## config.mk

```make
export PLATFORM = ihp-sg13g2
export DESIGN_NAME = seq_alu
export DESIGN_NICKNAME = d
export VERILOG_FILES = /design/src/rtl/seq_alu.sv
export SDC_FILE = /design/constraint.sdc
export NUM_CORES = 1
export LEC_CHECK = 0
export ABC_AREA = 1
export BUFFER_PORTS_ARGS = -buffer_cell sg13g2_buf_2
export CORE_ASPECT_RATIO = 1.2
export CORE_UTILIZATION = 46
export CTS_CLUSTER_SIZE = 7
export DETAILED_ROUTE_END_ITERATION = 7
export GPL_ROUTABILITY_DRIVEN = 1
export HOLD_SLACK_MARGIN = 0.06
export SYNTH_ARGS = -nofsm -noshare
export SYNTH_HDL_FRONTEND = slang
export SYNTH_SLANG_ARGS = --single-unit
```

## constraint.sdc

```tcl
create_clock -name clk -period 6.5 [get_ports clk]
set_input_delay 0.325 -clock clk [delete_from_list [all_inputs] [get_ports clk]]
set_output_delay 0.325 -clock clk [all_outputs]
set_load 0.02 [all_outputs]
```

## src/rtl/seq_alu.sv

```systemverilog
// seq_alu: execute-stage ALU with valid/ready handshake, registered result,
// single-cycle base ops and an iterative shift-add / restoring-divide engine.
module seq_alu #(
  parameter int unsigned XLEN = 32,
  parameter int unsigned SHW  = $clog2(XLEN)
) (
  input  logic            clk,
  input  logic            rst,
  input  logic            flush,
  input  logic            in_valid,
  output logic            in_ready,
  input  logic [XLEN-1:0] r1,
  input  logic [XLEN-1:0] r2,
  input  logic [3:0]      alu_control,
  output logic            out_valid,
  input  logic            out_ready,
  output logic [XLEN-1:0] alu_result,
  output logic            busy
);

  localparam int unsigned CW = $clog2(XLEN + 1);

  localparam logic [3:0] OP_ADD   = 4'b0000;
  localparam logic [3:0] OP_SLL   = 4'b0001;
  localparam logic [3:0] OP_SLT   = 4'b0010;
  localparam logic [3:0] OP_SLTU  = 4'b0011;
  localparam logic [3:0] OP_XOR   = 4'b0100;
  localparam logic [3:0] OP_SRL   = 4'b0101;
  localparam logic [3:0] OP_OR    = 4'b0110;
  localparam logic [3:0] OP_AND   = 4'b0111;
  localparam logic [3:0] OP_SUB   = 4'b1000;
  localparam logic [3:0] OP_SRA   = 4'b1001;
  localparam logic [3:0] OP_MUL   = 4'b1010;
  localparam logic [3:0] OP_MULHU = 4'b1011;
  localparam logic [3:0] OP_DIV   = 4'b1100;
  localparam logic [3:0] OP_DIVU  = 4'b1101;
  localparam logic [3:0] OP_REM   = 4'b1110;
  localparam logic [3:0] OP_REMU  = 4'b1111;

  typedef enum logic {S_IDLE, S_BUSY} state_e;

  state_e          state_q;
  logic            out_valid_q;
  logic [XLEN-1:0] result_q;
  logic [XLEN-1:0] hi_q, lo_q, opb_q;
  logic [CW-1:0]   cnt_q;
  logic [3:0]      op_q;
  logic            neg_q;

  logic            accept;
  logic            div0;
  logic            iter_start;
  logic [XLEN-1:0] sc_result_d;
  logic            signed_div;
  logic [XLEN-1:0] a_mag, b_mag;
  logic            neg_d;
  logic [XLEN-1:0] lo_start_d, opb_start_d;

  logic            is_mul;
  logic            take_hi;
  logic [XLEN:0]   mul_sum;
  logic [XLEN:0]   div_shift, div_diff;
  logic            div_ge;
  logic [XLEN-1:0] hi_d, lo_d;
  logic [XLEN-1:0] raw_d, fin_d;

  // Handshake and status outputs
  assign in_ready   = (state_q == S_IDLE) && (!out_valid_q || out_ready) && !flush;
  assign accept     = in_valid && in_ready;
  assign out_valid  = out_valid_q;
  assign alu_result = result_q;
  assign busy       = (state_q == S_BUSY);

  // Divide-by-zero resolves immediately; other M ops go to the engine
  assign div0       = (alu_control[3:2] == 2'b11) && (r2 == '0);
  assign iter_start = (alu_control >= OP_MUL) && !div0;

  // Single-cycle result, including the divide-by-zero outcomes
  always_comb begin
    sc_result_d = '0;
    case (alu_control)
      OP_ADD:  sc_result_d = r1 + r2;
      OP_SLL:  sc_result_d = r1 << r2[SHW-1:0];
      OP_SLT:  sc_result_d = {{(XLEN-1){1'b0}}, ($signed(r1) < $signed(r2))};
      OP_SLTU: sc_result_d = {{(XLEN-1){1'b0}}, (r1 < r2)};
      OP_XOR:  sc_result_d = r1 ^ r2;
      OP_SRL:  sc_result_d = r1 >> r2[SHW-1:0];
      OP_OR:   sc_result_d = r1 | r2;
      OP_AND:  sc_result_d = r1 & r2;
      OP_SUB:  sc_result_d = r1 - r2;
      OP_SRA:  sc_result_d = $unsigned($signed(r1) >>> r2[SHW-1:0]);
      OP_DIV,
      OP_DIVU: sc_result_d = '1;
      OP_REM,
      OP_REMU: sc_result_d = r1;
      default: sc_result_d = '0;
    endcase
  end

  // Engine load values: operand magnitudes and the deferred sign fix
  always_comb begin
    signed_div  = (alu_control == OP_DIV) || (alu_control == OP_REM);
    a_mag       = (signed_div && r1[XLEN-1]) ? ('0 - r1) : r1;
    b_mag       = (signed_div && r2[XLEN-1]) ? ('0 - r2) : r2;
    neg_d       = 1'b0;
    if (alu_control == OP_DIV) neg_d = r1[XLEN-1] ^ r2[XLEN-1];
    if (alu_control == OP_REM) neg_d = r1[XLEN-1];
    lo_start_d  = (alu_control[3:1] == 3'b101) ? r2 : a_mag;
    opb_start_d = (alu_control[3:1] == 3'b101) ? r1 : b_mag;
  end

  // One engine step: shift-add multiply or restoring divide on {hi, lo}
  always_comb begin
    is_mul    = (op_q[3:1] == 3'b101);
    mul_sum   = {1'b0, hi_q} + (lo_q[0] ? {1'b0, opb_q} : {(XLEN+1){1'b0}});
    div_shift = {hi_q, lo_q[XLEN-1]};
    div_diff  = div_shift - {1'b0, opb_q};
    div_ge    = !div_diff[XLEN];
    if (is_mul) begin
      hi_d = mul_sum[XLEN:1];
      lo_d = {mul_sum[0], lo_q[XLEN-1:1]};
    end else begin
      hi_d = div_ge ? div_diff[XLEN-1:0] : div_shift[XLEN-1:0];
      lo_d = {lo_q[XLEN-2:0], div_ge};
    end
    take_hi = (op_q == OP_MULHU) || (op_q == OP_REM) || (op_q == OP_REMU);
    raw_d   = take_hi ? hi_d : lo_d;
    fin_d   = neg_q ? ('0 - raw_d) : raw_d;
  end

  // Control FSM, engine registers and registered result
  always_ff @(posedge clk or posedge rst) begin
    if (rst) begin
      state_q     <= S_IDLE;
      out_valid_q <= 1'b0;
      result_q    <= '0;
      hi_q        <= '0;
      lo_q        <= '0;
      opb_q       <= '0;
      cnt_q       <= '0;
      op_q        <= '0;
      neg_q       <= 1'b0;
    end else if (flush) begin
      state_q     <= S_IDLE;
      out_valid_q <= 1'b0;
      cnt_q       <= '0;
    end else begin
      if (out_valid_q && out_ready) out_valid_q <= 1'b0;
      case (state_q)
        S_IDLE: begin
          if (accept) begin
            if (iter_start) begin
              state_q <= S_BUSY;
              cnt_q   <= CW'(XLEN);
              op_q    <= alu_control;
              neg_q   <= neg_d;
              hi_q    <= '0;
              lo_q    <= lo_start_d;
              opb_q   <= opb_start_d;
            end else begin
              result_q    <= sc_result_d;
              out_valid_q <= 1'b1;
            end
          end
        end
        S_BUSY: begin
          hi_q  <= hi_d;
          lo_q  <= lo_d;
          cnt_q <= cnt_q - CW'(1);
          if (cnt_q == CW'(1)) begin
            state_q     <= S_IDLE;
            result_q    <= fin_d;
            out_valid_q <= 1'b1;
          end
        end
        default: state_q <= S_IDLE;
      endcase
    end
  end

endmodule

```

* Yosys cells after proc, flatten, opt, wreduce, memory -nomap -nowiden
Index checks and enable logic that the tools add are counted.
** Storage, ports and cells
- Memories :: 0
- Latch bits :: 0
- Bits in read-only memories :: 0
- Input port bits :: 73
- Output and inout port bits :: 35
- Memory bits (writable) :: 0
- Register bits :: 141
** Cells by class
- Add/subtract/negate cells :: 8
- Div/mod/pow operators :: 0
- Equal/unequal tests :: 26
- Bitwise operators :: 6
- Multiply operators :: 0
- Reductions and logical operators :: 24
- Mux-type cells :: 38
- $lt $le $gt $ge :: 3
- Shift operators :: 3
** Operators with widths (count)
- $mux W32 :: 17
- $pmux W32 S12 :: 1
- $pmux W32 S2 :: 3
- $sub A1 B32 Y32 const A :: 3
- $lt A32 B32 Y1 :: 2
- $eq A4 B4 Y1 const B :: 9
- $add A32 B32 Y33 :: 1
- $sub A33 B32 Y33 :: 1
- $add A32 B32 Y32 :: 1
- $and A32 B32 Y32 :: 1
- $logic_not A32 Y1 :: 1
- $or A32 B32 Y32 :: 1
- $shl A32 B5 Y32 :: 1
- $shr A32 B5 Y32 :: 1
- $sshr A32 B5 Y32 :: 1
- $sub A32 B32 Y32 :: 1
- $xor A32 B32 Y32 :: 1
- $mux W6 :: 3
- $eq A4 B3 Y1 const B :: 4
- $pmux W6 S2 :: 1
- $mux W1 :: 11
- $eq A4 B2 Y1 const B :: 2
- $logic_and A1 B1 Y1 :: 8
- $reduce_and A4 Y1 :: 2
- 18 further kinds :: 31

* Longest topological paths before layout
Gate-level depths: netlist of the first run.
- Depth in word-level cells :: 8
- Depth in mapped cells :: 52
- Mapped depth without buffers :: 48

* Worst setup path before layout of the first run
No wires, ideal clock.
- Path type :: reg-to-reg
- From :: register opb_q[0]
- To :: register result_q[29] (netlist: alu_result[29])
- Slack :: 2695 ps
- Path buffers :: 7
- Arrival time :: 3682 ps
- Cell stages (with the launch flop) :: 53
- Clock period less this slack :: 3805 ps
- Path through :: dfrbpq_1 > buf_16 > inv_8 > nor2_2 > o21ai_1 > nand2_2 > nand2_2 > nand3_1 > nand2_2 > nand3_1 > nand2_2 > nand3_1 > nand2_2 > nand3_1 > nand2_2 > nand2_2 > nand2_2 > nand2_2 > [... 17 more ...] > nand4_1 > buf_4 > nor3_2 > nand4_1 > buf_4 > nor3_2 > nand4_1 > buf_4 > nor3_2 > nand3_1 > buf_4 > nor3_2 > nand2_1 > nand2_1 > nand2_2 > xor2_1 > nand2_1 > a21oi_1
** On the way
- Word-level cells in the longest chain between the ends :: 8
- Elaborated cells on any way between the ends :: 12
- Classes of those cells :: 3 x add/sub; 8 x mux; 1 x reduce/logical
** Ends and longest elaborated chain
- start, declared :: RTL line 45 : logic [XLEN-1:0] hi_q, lo_q, opb_q;
- start signal, assigned :: RTL line 159 : opb_q <= opb_start_d;
- $sub A33 B32 Y33 or $mux W32 (tied branches) :: RTL line 117, 115
- $mux W32 (tied with other cells) :: RTL line 123 : hi_d = div_ge ? div_diff[XLEN-1:0] : div_shift[XLEN-1:0];
- $mux W32 :: RTL line 119 : if (is_mul) begin
- $mux W32 (*) :: RTL line 127 : raw_d = take_hi ? hi_d : lo_d;
- $sub A1 B32 Y32 :: RTL line 128 : fin_d = neg_q ? ('0 - raw_d) : raw_d;
- $mux W32 (*) :: RTL line 128
- $mux W32 (*) :: RTL line 170 : if (cnt_q == CW'(1)) begin
- $pmux W32 S2 (*) :: RTL line 149 : case (state_q)
- end signal, assigned :: RTL line 161 : result_q <= sc_result_d;
- end signal, assigned :: RTL line 172 : result_q <= fin_d;
- end, declared :: RTL line 44 : logic [XLEN-1:0] result_q;
Every way passes the cells marked *; elsewhere a longest branch is shown, timed or not. The select of a mux whose other input is x is not followed.
A chain may end at the register's enable or synchronous reset.

* Final worst setup path of the first run
Ends and elaborated chain as after synthesis.

==> results of run 1 <==
==> worst max-delay path: cells and delay by family, from the launching register on <==
kind,cells,cell delay [ps]
and+or+nand+nor,39,4050
AOI/OAI and AO/OA,3,350
DFF,1,230
buffers and inverters,2,220
xor gates and xnor gates,1,80
==> power groups by stage <==
| stage | logic, mW | clock network [mW] | registers (mW) |
|---|---|---|---|
| 2_1_floorplan | 1.85 | 0 | 1.70 |
| 3_3_place_gp | 2.27 | 0 | 1.72 |
| 3_5_place_dp | 2.28 | 0 | 1.72 |
| 4_1_cts | 2.30 | 1.49 | 1.72 |
| 5_1_grt | 2.59 | 1.53 | 1.74 |
| 6_report | 2.33 | 1.49 | 1.72 |
==> final timing paths <==
path / start / to / depth (start not counted) / slack [ps]
setup / recovery: opb_q[0] / alu_result[29] / 45 / 1440
hold / removal: rst / out_valid / 2 / 260
setup reg to reg: opb_q[0] / alu_result[29] / 45 / 1440
hold reg to reg: op_q[3] / op_q[3] / 1 / 280
max in group asynchronous: rst / opb_q[6] / 6 / 5130
min in group clk: out_ready / out_valid / 3 / 270
==> metal layers <==
metal   up-vias  routed length [um]  track usage, %
Metal4       75               17090           2.789
Metal3     1723               43170           18.92
Metal2    11180               50260           35.18
Metal5        -                 408               0
Metal1    11867                   -               -
==> metrics by stage <==
step                std cells  total power [mW]
finish                   3626             5.538
global route             3626             5.863
CTS                      3626             5.510
detailed placement       3564             4.002
global placement         3564             3.990
floorplan                3458             3.553
==> area by class of cell <==
class                      count  area (sq um)
fill                        5312         42360
timing repair buffer         381          2959
sequential                   141          6907
clock inverter                13         70.76
multi-input combinational   2642         24040
inverter                     400          2380
clock buffer                  49          2223
==> cells in the final DEF, fill, tap and decap left out, drive strengths merged <==
cell type  count
and3           7
xor2          11
buf          430
nor2b         35
dfrbpq       141
mux2          25
a21o          30
a221oi        54
a22oi         62
nand3b        37
nand2b        90
or3            1
o21ai        462
a21oi        431
nor4           9
or2            5
and2          35
xnor2         65
nand3        187
inv          413
nor3          64
and4           1
nand4         22
nand2        610
nor2         399
==> flip-flops by register name (all words and copies together), names as in the netlist <==
signal	flops
alu_result	32
op_q	4
cnt_q	6
opb_q	32
hi_q	32
out_valid	1
lo_q	32
busy	1
neg_q	1
==> Yosys cell counts (all sizes together) <==
cell / n
a21o: 30
a21oi: 431
a221oi: 54
a22oi: 62
and2: 35
and3: 7
and4: 1
buf: 273
dfrbpq: 141
dlygate4sd2: 2
inv: 400
mux2: 25
nand2: 610
nand2b: 90
nand3: 187
nand3b: 37
nand4: 22
nor2: 399
nor2b: 35
nor3: 64
nor4: 9
o21ai: 462
or2: 5
or3: 1
xnor2: 65
xor2: 11
==> cells by family after synthesis <==
group | after synthesis | share of synthesized area, %
xor gates and xnor gates | 76 | 2.918
and+or+nand+nor | 1502 | 33.00
buffers and inverters | 675 | 18.16
muxes | 25 | 1.200
AOI/OAI and AO/OA | 1039 | 26.46
DFF | 141 | 18.27
==> impl_results.md, run 1 <==
- Via count: 24,845
- CTS resizes: 0
- # Taps: 0
- # diodes: 0
- Dpl hpwl: 93,770 um
- Register area share after synthesis: 18.27%
- Clk Latency, worst-skew pair: 300 ps
- Dpl ws: 1483 ps
- Synthesized instance count: 3,458
- Chip width: 296.7 um
- Final ANT Viol Nets: 0
- Fin Hold WS: 258.9 ps
- Avg Cell Area, Syn: 10.93 sq um
- Core Util, Final: 47.67%
- Cell area after layout: 38,580 sq um
- FMAX: 197.5 MHz
- Share of cells above drive strength 1: 9.377%
- Initial antenna violation count: 0
- Placer's final routability congestion estimate: 0.7225
- Core area: 80,940 sq um
- Pin count of the biggest net entering global routing: 17
- Synth Register Bits: 141
- Switching Share: 37.82%
- Max-fanout violation count: 1
- P_leak: 2775 nW
- Slew Limit Headroom: 78.70%
- Worst path max stage delay: 300 ps
- P_int: 3.441 mW
- Worst slew pin tran: 534.1 ps
- DRT iter0 DRCs: 2,578
- Ports: 108
- Via-per-instance ratio: 6.852
- CTS Root Cell: buf_16
- Type of the worst min-delay path: in2async
- Data arrival time of the worst path: 5230 ps
- Setup WS post-layout: 1438 ps
- Fin Setup TNS: 0 ps
- Num CTS Buffers: 49
- Max-slew violations: 0
- Overflow after GRT: 0
- CTS tree: done
- Sequential Power Share: 31.0%
- CP startpoint kind: register
- CP dominant cell by count: nand2_2
- Run status: finished, violations left
- FP Rows: 82
- GRT Total Usage: 13.71%
- Slowest stage cell, crit path: nand3_1
- Routed len/inst: 30.59 um
- Post-Route WL: 110,900 um
- Post-synth cell types: 42
- DP Area: 36,290 sq um
- Reg clk slew, reported paths: 20 ps
- First-pass GRT wire length: 163,900 um
- Setup bufs post-CTS: 0
- Switching power total: 2.094 mW
- Final Hold Viols: 0
- Setup Skew: 24.41 ps
- RSZ-0062 raised after global routing: no
- Clock power share: 26.9%
- Failing checks: fanout limit
- Max VDD drop: 0.004947 V
- Initial Utilization: 46.72%
- Largest cells by area after synthesis: dfrbpq_1 18%, o21ai_1 11%, nand2_1 10%
- Post-synth top area share: 18.27%
- Max_cap viols: 0
- Yosys Warn Count: 1
- Post-Syn Area: 37,810 sq um
- H-tree levels: 5
- Die Y-Extent: 349.1 um
- CP Class: reg2reg
- Final worst path period share: 77.88%
- Clock Sinks: 141
- Deepest clock path buffer count: 3
- Largest area contributor in the netlist: dfrbpq_1
- Max FO, Critical Path: 7
- Worst Setup End Kind: register
- Nets: 3,688
- DIE AREA: 103,600 sq um
- Syn_nets: 3,531
- Final min period: 5062 ps
- DR pass1 iterations: 5
- Area growth, synth to finish: 2.030%
- Final setup viols: 0
- Pwr per Cell Area: 143.5 nW/um^2
- CTS Hold Bufs: 0
- DR DRC count: 0
- IO Port Bufs: 107
- CP Data Required Time: 6670 ps
- Vias in the first global route: 22,669
- Comb power frac: 42.1%
Note: power is estimated with default switching activity, not from simulation.
==> run 2, diff against run 1 <==
- clock period: 6.5 -> 4.8 ns (I/O delays scaled with it)
==> run 2 against run 1 <==
Effect of this change: count of clock-buffer cells in the layout did not move; the flow still finishes with violations (fanout limit); fmax rose by 9.9%; register-to-register slack got worse by 1200 ps; sequential cell count did not move; via count rose by 1.6%; clock power rose by 36%; non-clock buffer count rose by 63; worst setup slack got worse by 1200 ps; critical path type unchanged; cell area rose by 1.4%; highest routed layer unchanged; wire length rose by 0.95%; sequential share of layout area fell by 0.23 points.
==> impl_results.md, run 2 (synthesis results as in run 1) <==
- Overflow after GRT: 0
- Final ANT Viol Nets: 0
- Fin Setup TNS: 0 ps
- Chip width: 296.7 um
- DP Area: 36,400 sq um
- Cell area after layout: 39,130 sq um
- CP top delay family: simple AND/OR/NAND/NOR gates
- Critical path depth: 48
- Pin count of the biggest net entering global routing: 17
- Crit path launch: opb_q[0]
- Metal3 wire len: 43,020 um
- CTS tree: done
- CTS Root Cell: buf_16
- CP Buf/Inv Count: 5
- Nets: 3,751
- CP startpoint kind: register
- # Taps: 0
- Slew Limit Headroom: 80.44%
- CP Data Required Time: 4970 ps
- Run status: finished, violations left
- Area growth, synth to finish: 3.484%
- Most frequent cells in the layout: 529 x nand2_1, 462 x o21ai_1, 419 x a21oi_1, 377 x nor2_1, 357 x inv_1
- Initial antenna violation count: 0
- Clock Sinks: 141
- DIE AREA: 103,600 sq um
- Reg clk slew, reported paths: 20 ps
- # diodes: 0
- Max FO, Critical Path: 6
- Initial Utilization: 46.72%
- First-pass GRT wire length: 163,500 um
- CP Class: reg2reg
- Crit path capture: alu_result[29]
- GRT Total Usage: 13.72%
- Fill count: 5,367
- Final Hold Viols: 0
- Setup Skew: 16.08 ps
- Type of the worst min-delay path: in2reg
- Max-slew violations: 0
- Capturing point of the worst reg2reg path: alu_result[29]
- CP dominant cell by count: nand2_2
- Worst path max stage delay: 250 ps
- Pwr per Cell Area: 193.7 nW/um^2
- FF-to-FF path depth: 48
- Final setup viols: 0
- Dpl hpwl: 94,300 um
- Clk Latency, worst-skew pair: 300 ps
- FMAX: 217.1 MHz
- Via-per-instance ratio: 6.845
- Worst slew pin tran: 490.5 ps
- Metal2 wire length: 52,240 um
- Via count: 25,251
- Switching Share: 37.77%
- Ports: 108
- Num CTS Buffers: 49
- IO Port Bufs: 107
- Max VDD drop: 0.008848 V
- Routed wl Metal4: 16,440 um
- Core area: 80,940 sq um
- Reg2reg setup slack: 190 ps
- Post-Route WL: 112,000 um
- Switching power total: 2.862 mW
- Comb power frac: 42.7%
- Clock power share: 26.7%
- Share of cells above drive strength 1: 9.894%
- Die Y-Extent: 349.1 um
- Max_cap viols: 0
- Slowest stage cell, crit path: nand4_1
- Final worst path period share: 95.96%
- P_int: 4.713 mW
- DR pass1 iterations: 5
- Data arrival time of the worst path: 4780 ps
- Routed len/inst: 30.35 um
- Placer's final routability congestion estimate: 0.7003
- Deepest clock path buffer count: 3
- DR DRC count: 0
- Max-fanout violation count: 1
- FP Rows: 82
- Vias in the first global route: 22,616
- Commonest non-fill, non-tap cell in the layout: nand2_1
- DRT iter0 DRCs: 2,552
- Worst Setup End Kind: register
- Reg2reg start: opb_q[0]
- H-tree levels: 5
- Final min period: 4606 ps
- P_leak: 2727 nW
- Sequential Power Share: 30.6%
- Failing checks: fanout limit
==> run 2: changes by cell type in the layout (fill, tap and decap cells not counted), moves of 5 or more <==
cell	previous run	this run
dfrbpq_2	0	5
buf_1	274	324
dfrbpq_1	141	136
nand2_1	534	529
buf_2	107	117
nand2_2	76	81
==> run 2: cell type report <==
cell class | count | area, sq um | share of cell area (%)
inverter | 400 | 2380 | 6.084
multi-input combinational | 2642 | 24060 | 61.50
timing repair buffer | 444 | 3475 | 8.880
clock buffer | 49 | 2223 | 5.680
clock inverter | 13 | 70.76 | 0.1808
sequential | 141 | 6916 | 17.68
==> run 2: per-layer routing <==
metal | up-vias | track usage [%] | part of all wire, %
Metal1 | 12004 | - | -
Metal3 | 1629 | 18.57 | 38
Metal2 | 11568 | 35.46 | 47
Metal5 | - | 0 | 0.24
Metal4 | 50 | 3.000 | 15
==> run 2: worst min path at each step <==
stage	from	end	slack, ps	depth (start not counted)
6_report	out_ready	out_valid	180	3
5_1_grt	out_ready	out_valid	130	3
4_1_cts	out_ready	out_valid	140	3
3_5_place_dp	op_q[3]	op_q[3]	280	1
3_3_place_gp	op_q[3]	op_q[3]	280	1
2_1_floorplan	op_q[3]	op_q[3]	260	1
==> run 2: worst min-delay path, delay by kind of cell <==
kind | cells | cell delay [ps]
compound gates | 1 | 110
buf+inv | 1 | 50
simple gates | 1 | 40
==> run 2: metrics by stage <==
step / cells / hold slack [ps] / util (%) / setup WS, ps / total power [mW]
after floorplan: 3458 / 263.1 / - / 995.3 / 4.812
after global placement: 3579 / 278.7 / 44.98 / 42.18 / 5.373
after detailed placement: 3579 / 282.3 / 44.98 / -32.65 / 5.394
after CTS: 3644 / 135.6 / 47.85 / 85.66 / 7.443
after global routing: 3689 / 128.1 / 48.35 / -132.0 / 8.001
final: 3689 / 181.1 / 48.35 / 193.9 / 7.578
==> run 2: power by group through the flow <==
| stage | Clock, mW | Combinational (mW) | Sequential (mW) |
|---|---|---|---|
| CTS | 2.03 | 3.10 | 2.32 |
| finish | 2.02 | 3.24 | 2.32 |
| detailed placement | 0 | 3.07 | 2.32 |
| floorplan | 0 | 2.51 | 2.30 |
| global placement | 0 | 3.05 | 2.32 |
| global route | 2.08 | 3.57 | 2.35 |
==> run 2: repair_timing <==
action	CTS	global route
hold buffers	0	0
setup buffers	3	45
pin swaps	1	20
endpoints found under the setup margin	4	17
gates cloned	0	0
gates resized for setup	0	18
==> run 3, diff against run 2 <==
- GPL_ROUTABILITY_DRIVEN: 1 -> not set
- PLACE_DENSITY: not set -> 0.68
- SLEW_MARGIN: not set -> 20
==> run 3 against run 2 <==
Effect of this change: non-clock buffer count fell by 27; clock skew rose by 6.2 ps; largest cell class unchanged; combinational power fell by 4%; utilization fell by 0.33 points; largest power group unchanged; die area did not move; sequential cell count did not move; cell area fell by 0.68%; hold slack got worse by 1.3 ps; the run still ends with fanout limit unresolved; via count fell by 1.2%; critical endpoint is now alu_result[9]; global-route usage fell by 0.45 points.
==> impl_results.md, run 3 (synthesis results as in run 1) <==
- CTS tree: done
- Max VDD drop: 0.007092 V
- Core area: 80,940 sq um
- CP dominant cell by count: nand2_2
- Via count: 24,945
- Metal2 wire length: 49,900 um
- Worst path max stage delay: 270 ps
- DIE AREA: 103,600 sq um
- Final ANT Viol Nets: 0
- CP startpoint kind: register
- Pin count of the biggest net entering global routing: 17
- Fin Setup TNS: 0 ps
- Routed wl Metal4: 15,010 um
- Setup WS post-layout: 221.4 ps
- Worst slew pin tran: 490.1 ps
- Pwr per Cell Area: 191.8 nW/um^2
- Ports: 108
- DRT iter0 DRCs: 2,424
- # Taps: 0
- Final Instance Count excl. Fillers: 3,662
- Metal3 wire len: 42,850 um
- FMAX: 218.4 MHz
- Fill count: 5,292
- Num CTS Buffers: 49
- CP Class: reg2reg
- DR pass1 iterations: 5
- Max_cap viols: 0
- Final setup viols: 0
- Dpl ws: 194.8 ps
- Failing checks: fanout limit
- Max-slew violations: 0
- Final min period: 4579 ps
- Type of the worst min-delay path: in2reg
- Data arrival time of the worst path: 4740 ps
- Max-fanout violation count: 1
- DR DRC count: 0
- CP Data Required Time: 4960 ps
- Share of cells above drive strength 1: 9.530%
- Die Y-Extent: 349.1 um
- Final Hold Viols: 0
- Area growth, synth to finish: 2.778%
- Most frequent cells in the layout: 534 x nand2_1, 462 x o21ai_1, 419 x a21oi_1, 379 x nor2_1, 357 x inv_1
- Vias in the first global route: 22,525
- Dpl hpwl: 91,200 um
- Overall Power: 7.454 mW
- Reg clk slew, reported paths: 20 ps
- Initial Utilization: 46.72%
- Worst Setup End Kind: register
- # diodes: 0
- GRT Total Usage: 13.27%
- Routed len/inst: 29.50 um
- Commonest non-fill, non-tap cell in the layout: nand2_1
- Nets: 3,724
- FP Rows: 82
- Deepest clock path buffer count: 3
- Via-per-instance ratio: 6.812
- IO Port Bufs: 107
- Clock Sinks: 141
- Overflow after GRT: 0
- Chip width: 296.7 um
- Run status: finished, violations left
- CTS Hold Bufs: 0
- Post-Route WL: 108,000 um
- Slew Limit Headroom: 80.45%
- Slowest stage cell, crit path: nand3_1
- Max FO, Critical Path: 8
- CTS Root Cell: buf_16
- Placer's final routability congestion estimate: 0.7571
- Clk Latency, worst-skew pair: 310 ps
- Setup Skew: 22.28 ps
- Final worst path period share: 95.39%
- Placed insts: 3,582
- P_leak: 2756 nW
- Initial antenna violation count: 0
- H-tree levels: 5
- First-pass GRT wire length: 158,800 um
-- run 3: cell count changes in the layout (fill, tap and decap cells not counted) --
cell	change
nor2_2	-2
nand2_1	+5
nor2_1	+2
dfrbpq_2	-3
buf_8	-2
buf_2	-4
dfrbpq_1	+3
nand2_2	-5
buf_1	-21
-- run 3: stage by stage --
stage | utilization, % | hold slack [ps] | cell area [sq um]
after floorplan | - | 263.1 | 37810
after global placement | 45.00 | 273.6 | 36420
after detailed placement | 45.00 | 277.4 | 36420
after CTS | 47.84 | 140.8 | 38720
after global routing | 48.02 | 141.4 | 38860
final | 48.02 | 179.9 | 38860
-- run 3: final cells by class --
cell class	count	area (sq um)	share of cell area, %
flip-flops and latches	141	6911	17.78
clock inverters	13	70.76	0.1821
inverters	400	2380	6.125
clock buffers	49	2223	5.719
multi-input cells	2642	24040	61.86
repair buffers	417	3239	8.334
-- run 3: routing by layer --
| layer | vias to the layer above | global-route usage (%) | share of wire, % |
|---|---|---|---|
| Metal5 | - | 0 | 0.25 |
| Metal4 | 56 | 2.462 | 14 |
| Metal1 | 11934 | - | - |
| Metal2 | 11353 | 33.82 | 46 |
| Metal3 | 1602 | 18.68 | 40 |
-- run 3: where the power goes --
group / switching (mW) / internal, mW
Clock: 0.533 / 1.48
Combinational: 2.06 / 1.06
Sequential: 0.202 / 2.12
-- run 3: path summary, 6_finish.rpt --
| path | startpoint | slack [ps] | depth (start not counted) | end |
|---|---|---|---|---|
| max in group asynchronous | rst | 3550 | 6 | hi_q[11] |
| min in group asynchronous | rst | 270 | 2 | alu_result[16] |
| max reg2reg | hi_q[1] | 220 | 49 | alu_result[9] |
| max | hi_q[1] | 220 | 49 | alu_result[9] |
| min reg2reg | op_q[3] | 280 | 1 | op_q[3] |
| min | out_ready | 180 | 3 | out_valid |
-- run 3: critical path, delay by kind of cell, from the launching register on --
family          cells  cell delay (ps)
simple gates       33             2970
buf+inv            13              980
compound gates      3              220
flops               1              250
-- run 3: timing repair --
action                     CTS  global route
gates resized for setup      0             2
setup endpoints to repair    0            13
setup buffers                0            19
